--- src/rtl/timer_counter.sv ---
// Memory-mapped countdown timer with one-shot / auto-reload modes and a maskable interrupt.
// Registers: CTRL (EN, MODE, IM), PRESET (reload value) and COUNT (read-only live count).
module timer_counter #(
    parameter int CNT_W = 32
) (
    input  logic        clk,
    input  logic        reset,
    input  logic [31:0] addr,
    input  logic        we,
    input  logic [31:0] din,
    output logic [31:0] dout,
    output logic        irq
);

    typedef enum logic [1:0] {
        S_IDLE = 2'd0,
        S_LOAD = 2'd1,
        S_CNT  = 2'd2,
        S_INT  = 2'd3
    } state_t;

    state_t             state_q, state_d;
    logic               en_q, en_d;
    logic [1:0]         mode_q, mode_d;
    logic               im_q, im_d;
    logic [CNT_W-1:0]   preset_q, preset_d;
    logic [CNT_W-1:0]   count_q, count_d;
    logic               irq_flag_q, irq_flag_d;

    logic [1:0]         reg_sel;
    logic               ctrl_wr;
    logic               preset_wr;
    logic               auto_reload;
    logic               count_gt1;
    logic               unused_addr_bits;

    assign reg_sel          = addr[3:2];
    assign ctrl_wr          = we && (reg_sel == 2'd0);
    assign preset_wr        = we && (reg_sel == 2'd1);
    // MODE values 1x fall back to one-shot behaviour.
    assign auto_reload      = (mode_q == 2'b01);
    assign count_gt1        = (count_q > CNT_W'(1));
    assign unused_addr_bits = ^{addr[31:4], addr[1:0]};

    // State register
    always_ff @(posedge clk) begin
        if (reset) begin
            state_q <= S_IDLE;
        end else begin
            state_q <= state_d;
        end
    end

    // Next-state logic
    always_comb begin
        state_d = state_q;
        case (state_q)
            S_IDLE: begin
                if (en_q) begin
                    state_d = S_LOAD;
                end
            end
            S_LOAD: begin
                state_d = S_CNT;
            end
            S_CNT: begin
                if (!en_q) begin
                    state_d = S_IDLE;
                end else if (!count_gt1) begin
                    state_d = S_INT;
                end
            end
            S_INT: begin
                state_d = S_IDLE;
            end
            default: begin
                state_d = S_IDLE;
            end
        endcase
    end

    // Datapath updates driven by the FSM; a CPU CTRL write then overrides EN/MODE/IM and irq_flag.
    always_comb begin
        en_d       = en_q;
        mode_d     = mode_q;
        im_d       = im_q;
        preset_d   = preset_q;
        count_d    = count_q;
        irq_flag_d = irq_flag_q;

        case (state_q)
            S_LOAD: begin
                count_d = preset_q;
            end
            S_CNT: begin
                if (en_q) begin
                    if (count_gt1) begin
                        count_d = count_q - CNT_W'(1);
                    end else begin
                        count_d    = '0;
                        irq_flag_d = 1'b1;
                    end
                end
            end
            S_INT: begin
                if (auto_reload) begin
                    irq_flag_d = 1'b0;
                end else begin
                    en_d = 1'b0;
                end
            end
            default: begin
            end
        endcase

        if (ctrl_wr) begin
            en_d       = din[0];
            mode_d     = din[2:1];
            im_d       = din[3];
            irq_flag_d = 1'b0;
        end
        if (preset_wr) begin
            preset_d = din[CNT_W-1:0];
        end
    end

    always_ff @(posedge clk) begin
        if (reset) begin
            en_q       <= 1'b0;
            mode_q     <= 2'b00;
            im_q       <= 1'b0;
            preset_q   <= '0;
            count_q    <= '0;
            irq_flag_q <= 1'b0;
        end else begin
            en_q       <= en_d;
            mode_q     <= mode_d;
            im_q       <= im_d;
            preset_q   <= preset_d;
            count_q    <= count_d;
            irq_flag_q <= irq_flag_d;
        end
    end

    // Read mux and interrupt output
    always_comb begin
        dout = 32'h0;
        case (reg_sel)
            2'd0:    dout = {28'h0, im_q, mode_q, en_q};
            2'd1:    dout = 32'(preset_q);
            2'd2:    dout = 32'(count_q);
            default: dout = 32'h0;
        endcase
    end

    assign irq = irq_flag_q & im_q;

endmodule
--- config.mk ---
export PLATFORM = ihp-sg13g2
export DESIGN_NAME = timer_counter
export DESIGN_NICKNAME = d
export VERILOG_FILES = /design/src/rtl/timer_counter.sv
export SDC_FILE = /design/constraint.sdc
export NUM_CORES = 1
export LEC_CHECK = 0
export BUFFER_PORTS_ARGS = -buffer_cell sg13g2_buf_2
export CORE_MARGIN = 18
export CORE_UTILIZATION = 55
export CTS_CLUSTER_SIZE = 8
export DETAILED_ROUTE_END_ITERATION = 8
export PLACE_DENSITY = 0.81
export SYNTH_ARGS = -nofsm -noshare
export SYNTH_HDL_FRONTEND = slang
export SYNTH_SLANG_ARGS = --single-unit
--- constraint.sdc ---
create_clock -name clk -period 1.89 [get_ports clk]
set_clock_uncertainty 0.15 [all_clocks]
set_input_delay 0.189 -clock clk [delete_from_list [all_inputs] [get_ports clk]]
set_output_delay 0.189 -clock clk [all_outputs]
set_load 0.01 [all_outputs]
=== Word-level counts from Yosys, hierarchy flattened ===
Index checks and enable logic that the tools add are counted.
W data, S select, Z words.

* Register bits: 71
* Latch bits: 0
* RAM bits: 0
* Memory bits (read-only): 0
* Input port bits: 67
* Output and inout bits: 33
* Memories kept: 0

* Add/sub/neg operators: 1
* $mul: 0
* Div/mod/pow operators: 0
* Magnitude comparators: 1
* Eq/ne operators: 12
* Shifts and indexed selects: 0
* Muxes and demuxes: 15
* Bitwise operators: 1
* Reduce and logical (&&, ||, !) cells: 12

{| class="wikitable"
|+ Operators with widths
! kind !! count
|-
| $pmux W32 S3 || 1
|-
| $mux W32 || 2
|-
| $pmux W32 S2 || 1
|-
| $gt A32 B1 Y1 const B || 1
|-
| $sub A32 B1 Y32 const B || 1
|-
| $ne A2 B2 Y1 const B || 5
|-
| $pmux W2 S4 || 1
|-
| $eq A2 B1 Y1 const B || 3
|-
| $eq A2 B2 Y1 const B || 3
|-
| $mux W1 || 6
|-
| $mux W2 || 3
|-
| $reduce_and A2 Y1 || 3
|-
| $reduce_bool A2 Y1 || 3
|-
| $logic_not A2 Y1 || 2
|-
| $reduce_and A4 Y1 || 1
|-
| $ne A3 B3 Y1 const B || 1
|-
| $logic_and A1 B1 Y1 || 2
|-
| $pmux W1 S2 || 1
|-
| $reduce_or A2 Y1 || 1
|-
| $and A1 B1 Y1 || 1
|}

=== Depth between registers and ports, before layout ===
Gate-level depths: netlist of the first run.

* Word-level depth: 4
* Gate-level depth with buffers: 8

=== Least setup slack after synthesis of the first run ===
Ideal clock, no wire load.

* Path kind: reg-to-reg
* From: register count_q[0]
* To: register count_q[24]
* Library setup time: 138 ps
* Data arrival time: 1206 ps
* Required time: 1602 ps
* Path slack: 396 ps
* Stages on the path, launching flop included: 8
* Path buffers: 2
* Clock period less this slack: 1494 ps
* Path through: dfrbpq_1 -> buf_16 -> nor4_2 -> and4_1 -> buf_8 -> nand3_1 -> a21o_1 -> a221oi_1

* Cells in the longest elaborated chain, start to end: 4

{| class="wikitable"
|+ Ends and longest elaborated chain
! item !! line !! RTL
|-
| start: declaration || 27 || <nowiki>logic [CNT_W-1:0] count_q, count_d;</nowiki>
|-
| start signal: assignment || 140 || <nowiki>count_q <= count_d;</nowiki>
|-
| $sub A32 B1 Y32 / $gt A32 B1 Y1 (equally long branches) || 98, 42 ||
|-
| $mux W32 * || 97 || <nowiki>if (count_gt1) begin</nowiki>
|-
| $mux W32 * || 96 || <nowiki>if (en_q) begin</nowiki>
|-
| $pmux W32 S2 * || 91 || <nowiki>case (state_q)</nowiki>
|}

Mark *: on every way between the ends. The rest lies on a longest branch, timed or not. The select of a mux whose other input is x is not followed.
A chain may end at the register's enable or synchronous reset.

=== Final worst setup path of the first run ===
* From: register count_q[6]
* To: register count_q[7]

Same word-level chain as after synthesis.

==> summary.md, run 1 <==
| Metric | Value |
|---|---|
| Routability Congestion | 0.5115 |
| Avg Synthesized Cell Area | 14.27 um^2 |
| Count leader, synth | nand2_1 |
| Ant. Diodes | 0 |
| Vias | 4641 |
| Count of different cell masters after synthesis | 36 |
| Seq/Total Area, Yosys | between 40% and 50% |
| Tap Cells | 0 |
| Post-Syn Area | roughly 8300 um^2 |
| Leak | 342.5 nW |
| Total I/O pin count | 100 |
| Drt total wl | ~18000 um |
| Int Power | between 2 and 3 mW |
| Remaining DRCs | 0 |
| Antenna violations before repair | 0 |
| Worst Setup Path Type | reg2reg |
| Remaining antenna violation count after routing | 0 |
| Share of layout cells above drive strength 1 | about an eighth |
| Power share of the clock group | a little under a third |
| Fmax | between 600 and 700 MHz |
| Slew headroom | a little under 90% |
| CTS tree | built |
| Yosys reg bits | between 70 and 80 |
| IO buf count | between 60 and 70 |
| Synth Instances | between 500 and 600 |
| Logic pwr share | about a tenth |
| Worst skew pair latency | ~0.34 ns |
| Crit share post-route | 86.97% |
| Yosys top cell area share | ~42% |
| Reg-to-Reg Start | count_q[6] |
| Tightest Pin Transition | 0.3347 ns |
| Filler instances | roughly 740 |
| Wl on Metal2 | between 9000 and 10000 um |
| Status | complete, but fails checks |
| Clock buffer depth | 2 |
| Sink Count | slightly above 70 |
| DIE AREA | around 25000 um^2 |
| Max-fanout violation count | 1 |
| Final hold slack | between 0.1 and 0.15 ns |
| Tot Pwr | 3.575 mW |
| Metal3 routed WL | 7821 um |
| CORE AREA | 14750 um^2 |
| Start point of the critical path | count_q[6] |
| Vias in the first global route | ~4700 |
| Routed len/inst | approximately 23 um |
| Pins Over Slew Limit | 0 |
| Drt first pass iters | 5 |
| Initial Utilization | 55.94% |
| Total track usage | about a tenth |
| Sequential share of power | between 50% and 60% |
| Iteration-0 DRC Markers | approximately 340 |
| Crit end category | register |
| Synth cell count leaders | nand2_1 (90), a21oi_1 (76), dfrbpq_1 (71) |
| Top FF cell, synth | dfrbpq_1 |
| H-tree depth | 4 |
| Failing checks | max-fanout violations |
| Post-CTS sizing | 0 |
| Crit path max fanout | 7 |
| DP Wirelength | approximately 14000 um |
| Via density | between 5 and 6 |
| Area contributors post-synth | dfrbpq_1 (42%), a21oi_1 (8.4%), nand2_1 (7.9%) |
| Root Driver | buf_4 |
| Crit start category | register |
| Unrepaired setup endpoints after global routing | no |
| First-pass GRT wire length | around 30000 um |
| Crit path DAT | 1.71 ns |
| Hold WC Path Type | in2reg |
| Minimum clock period | approximately 1.6 ns |
| Die width | about 160 um |
| Endpoints failing setup | 0 |
| Area Growth Syn to Fin | 23.95% |
| Sw Share | a little under a fifth |
| GRT overflow | 0 |
| Hold Path Origin | we |
| Setup TNS | 0 ns |
| Sw power | between 0.6 and 0.7 mW |
| Core Rows | 32 |
| Max Cap Viol | 0 |
| Power density over cell area | 349.6 nW/um^2 |
| Clk slew on worst S/H paths | approximately 0.04 ns |
| Critical Path RT | roughly 2.0 ns |
| Largest net degree at the start of global routing | 17 |
| NumNets Final | about 840 |
| Yosys warning count | 1 |
| Die Height | roughly 160 um |
| Metal4 WL | ~970 um |
| Fin. Hold Viols | 0 |
| CTS buffer count | 17 |
| Cell taking the most area after synthesis | dfrbpq_1 |
| R2R setup slack | 0.25 ns |
| Peak VDD IR | around 8.1 mV |
cell type report:
cell class | instances | area (um^2) | area share, %
tie cells | 71 | 515.3 | 5.039
repair buffers | 160 | 1644 | 16.08
multi-input cells | 404 | 3876 | 37.90
clock inverters | 9 | 48.99 | 0.4791
clock buffers | 17 | 391.9 | 3.832
inverters | 50 | 272.2 | 2.661
flip-flops and latches | 71 | 3478 | 34.01
power by group through the flow:
stage / logic (mW) / clock network [mW] / registers [mW]
after floorplan: 0.251 / 0 / 2.12
after global placement: 0.313 / 0 / 2.13
after detailed placement: 0.323 / 0 / 2.13
after CTS: 0.369 / 1.11 / 2.11
after global routing: 0.417 / 1.16 / 2.11
final: 0.378 / 1.09 / 2.11
repair_timing:
action | in CTS | in global routing
hold endpoints to repair | 39 | 0
setup buffers | 0 | 0
hold buffers | 37 | 0
worst max-delay path, stage by stage, from the launching register on:
cell and delay (ns):
dfrbpq_1 0.24, nor4_2 0.28, and4_1 0.30, a21o_1 0.24
buf_1 0.15, a21o_1 0.10, a221oi_1 0.06
cell families (layout without fill, tap and decap cells):
group	count (synthesis)	after routing	synth area share (%)
compound gates	206	206	24.99
simple gates	195	195	21.29
buf+inv	102	236	10.78
flops	71	71	42.17
mux	3	3	0.6819
other cells	1	71	0.08798
per-stage QoR:
stage	instance area (um^2)	instances	util (%)	setup slack, ns
global route	10230	782	69.34	0.1324
finish	10230	782	69.34	0.2462
global placement	9181	719	62.25	0.2917
detailed placement	9181	719	62.25	0.2681
CTS	10230	782	69.34	0.2541
floorplan	8758	648	-	0.3959
sequential cells by signal, summed over array words and instances, names as in the netlist:
register	cells
count_q	32
preset_q	32
mode_q	2
state_q	2
en_q	1
im_q	1
irq_flag_q	1
cell usage in the layout (no fill, tap or decap), drive strengths merged, types with 13 or more instances in the layout:
master       instances
nor2                17
nor2b               13
o21ai               68
a21oi               77
nor4                14
nand2               91
a221oi              15
nand2b              13
dfrbpq              71
buf                140
a22oi               33
inv                 59
dlygate4sd3         37
a21o                13
tiehi               71
metal layers:
layer | global-route usage [%] | vias up | share of wire (%)
Metal1 | - | 2390 | -
Metal2 | 26.03 | 2072 | 51
Metal3 | 14.98 | 179 | 44
Metal4 | 0.1257 | 0 | 5.4
Metal5 | 0 | - | 0
final timing paths:
check,endpoint,depth (start not counted)
hold reg to reg,mode_q[1],2
setup / recovery,count_q[7],6
hold / removal,preset_q[29],4
setup reg to reg,count_q[7],6
No activity file was read; power rests on OpenSTA's default activity.
==> inputs of run 2 (changes only) <==
- ABC_AREA: default -> 1
- PLACE_DENSITY: 0.81 -> 0.82
==> summary.md, run 2 <==
| Metric | Value |
|---|---|
| Status | complete, but fails checks |
| Failing checks | max-fanout violations |
| Top FF cell, synth | dfrbpq_1 |
| Crit path DAT | 1.76 ns |
| Peak VDD IR | approximately 10 mV |
| Sink Count | between 70 and 80 |
| Leak | around 270 nW |
| Synth Instances | 577 |
| Ant. Diodes | 0 |
| Critical Path RT | ~2 ns |
| Crit end category | register |
| IO buf count | slightly below 70 |
| Clk slew on worst S/H paths | around 0.03 ns |
| Yosys top cell area share | around 46% |
| FF-to-FF path depth | 10 |
| Remaining antenna violation count after routing | 0 |
| Worst skew pair latency | 0.34 ns |
| Remaining DRCs | 0 |
| FF+latch area | about 3500 um^2 |
| Cell taking the most area after synthesis | dfrbpq_1 |
| Die width | around 150 um |
| Largest registers | count_q x32, preset_q x32 |
| Antenna violations before repair | 0 |
| Hold Path Origin | addr[3] |
| Pre-CTS setup slack | 0.2426 ns |
| Setup TNS | 0 ns |
| Hold WC Path Type | in2reg |
| Commonest non-fill, non-tap cell in the layout | o21ai_1 |
| Avg Synthesized Cell Area | between 10 and 15 um^2 |
| Yosys reg bits | 71 |
| Unrepaired setup endpoints after global routing | no |
| Crit share post-route | about nine tenths |
| Tightest Pin Transition | about 0.33 ns |
| Synth cell count leaders | o21ai_1 (111), a21oi_1 (104), nand2_1 (94) |
| Endpoints failing setup | 0 |
| R2R setup slack | ~0.20 ns |
| Tot Pwr | around 3.7 mW |
| Worst R2R End | count_q[14] |
| Slowest-stage cell, CP | inv_1 |
| Fmax | around 590 MHz |
| Total I/O pin count | 100 |
| Crit start category | register |
| Routability Congestion | 0.4810 |
| Worst-path cell chain | inv_1, nor2_1, inv_1, nor2_1, nor2_1, inv_1, buf_2, buf_1, o21ai_1, a21oi_1 |
| NumNets Final | 854 |
| Max-fanout violation count | 1 |
| Area Growth Syn to Fin | 29.91% |
| Final setup margin | about 0.20 ns |
| Count leader, synth | o21ai_1 |
| Slew headroom | ~87% |
| Power density over cell area | about 370 nW/um^2 |
| Clock buffer depth | 2 |
| CTS buffer count | 17 |
| CORE AREA | about 13000 um^2 |
| Yosys warning count | 1 |
| Core Rows | 30 |
| Max incr delay on CP | 0.26 ns |
| Die Height | 153.3 um |
| Max Cap Viol | 0 |
| Vias in the first global route | around 4400 |
| Hold endpoint | en_q |
| Filler instances | 623 |
| Via density | 5.530 |
| H-tree depth | 4 |
| Post-CTS Setup Bufs | 0 |
| Footprint of the multi-input gates | about 3400 um^2 |
| Minimum clock period | about 1.7 ns |
| Most frequent cells in the layout | o21ai_1 (111), a21oi_1 (104), nand2_1 (94) |
| Total track usage | 9.778% |
| Root Driver | buf_4 |
| CTS tree | built |
| Post-Syn Area | 7570 um^2 |
| Crit path max fanout | 8 |
| GRT overflow | 0 |
| Count of different cell masters after synthesis | 21 |
| Routed len/inst | 20.81 um |
| Reg-to-Reg Start | state_q[1] |
| Worst Setup Path Type | reg2reg |
| DIE AREA | 23510 um^2 |
| Pins Over Slew Limit | 0 |
| Drt first pass iters | 4 |
| Worst hold stages | 4 |
| Largest net degree at the start of global routing | 17 |
| Drt total wl | 16520 um |
| Fin. Hold Viols | 0 |
| Vias | ~4400 |
| Initial Utilization | between 50 and 60% |
| Final hold slack | just under 0.09 ns |
| Tap Cells | 0 |
| Iteration-0 DRC Markers | ~340 |
| First-pass GRT wire length | ~27000 um |
| Seq/Total Area, Yosys | around 46% |
| DP Wirelength | around 13000 um |
| Area contributors post-synth | dfrbpq_1 (46%), o21ai_1 (13%), a21oi_1 (12%) |
| Share of layout cells above drive strength 1 | about 13% |
run 2: cell types whose count changed after synthesis, sizes merged, moves of 15 or more:
cell and change:
nor2 +18, inv +34, buf -17, a21oi +28, a22oi -33, a221oi -15
o21ai +43
run 2: cells by family after synthesis:
kind of cell    share of synthesized area, %
compound gates                         25.96
simple gates                           16.90
buf+inv                                9.372
flops                                  45.95
xor+xnor                               1.726
other cells                          0.09588
run 2: per-layer routing:
layer | global-route usage (%) | vias up | wire, um
Metal5 | 0 | - | 11
Metal4 | 0.3320 | 6 | 892
Metal3 | 13.83 | 175 | 6628
Metal2 | 26.58 | 1904 | 8991
Metal1 | - | 2306 | -
run 2: timing repair:
item                      CTS  global route
hold endpoints to repair   38             0
hold buffers               34             0
gates resized for setup     0             0
run 2: where the power goes:
group / total, mW / internal, mW / switching (mW)
combinational: 0.463 / 0.185 / 0.278
clock: 1.07 / 0.652 / 0.416
sequential: 2.15 / 2.12 / 0.0362
total: 3.68 / 2.95 / 0.731
run 2: stage by stage:
stage	std cells	cell area, um^2	util (%)
6_report	794	9834	74.35
5_1_grt	794	9834	74.35
4_1_cts	794	9834	74.35
3_5_place_dp	734	8838	66.82
3_3_place_gp	734	8838	66.82
2_1_floorplan	647	8078	-
run 2: area by class of cell:
| cell class | instances | share of cell area, % |
|---|---|---|
| multi-input combinational | 387 | 34.32 |
| sequential | 71 | 35.37 |
| clock inverter | 9 | 0.4982 |
| clock buffer | 17 | 3.985 |
| tie | 71 | 5.240 |
| timing repair buffer | 155 | 15.94 |
| inverter | 84 | 4.649 |
run 2: worst max-delay path: cells and delay by family (launching register included):
kind | cells | cell delay, ns
buf+inv | 5 | 0.72
simple gates | 3 | 0.32
flops | 1 | 0.19
compound gates | 2 | 0.19
run 2: worst max path at each step:
stage,slack [ns],cells past startpoint,endpoint,from
2_1_floorplan,0.62,9,count_q[30],count_q[0]
3_3_place_gp,0.31,10,count_q[14],state_q[1]
3_5_place_dp,0.24,10,count_q[14],state_q[1]
4_1_cts,0.20,10,count_q[14],state_q[1]
5_1_grt,0.01,10,count_q[14],state_q[1]
6_report,0.20,10,count_q[14],state_q[1]
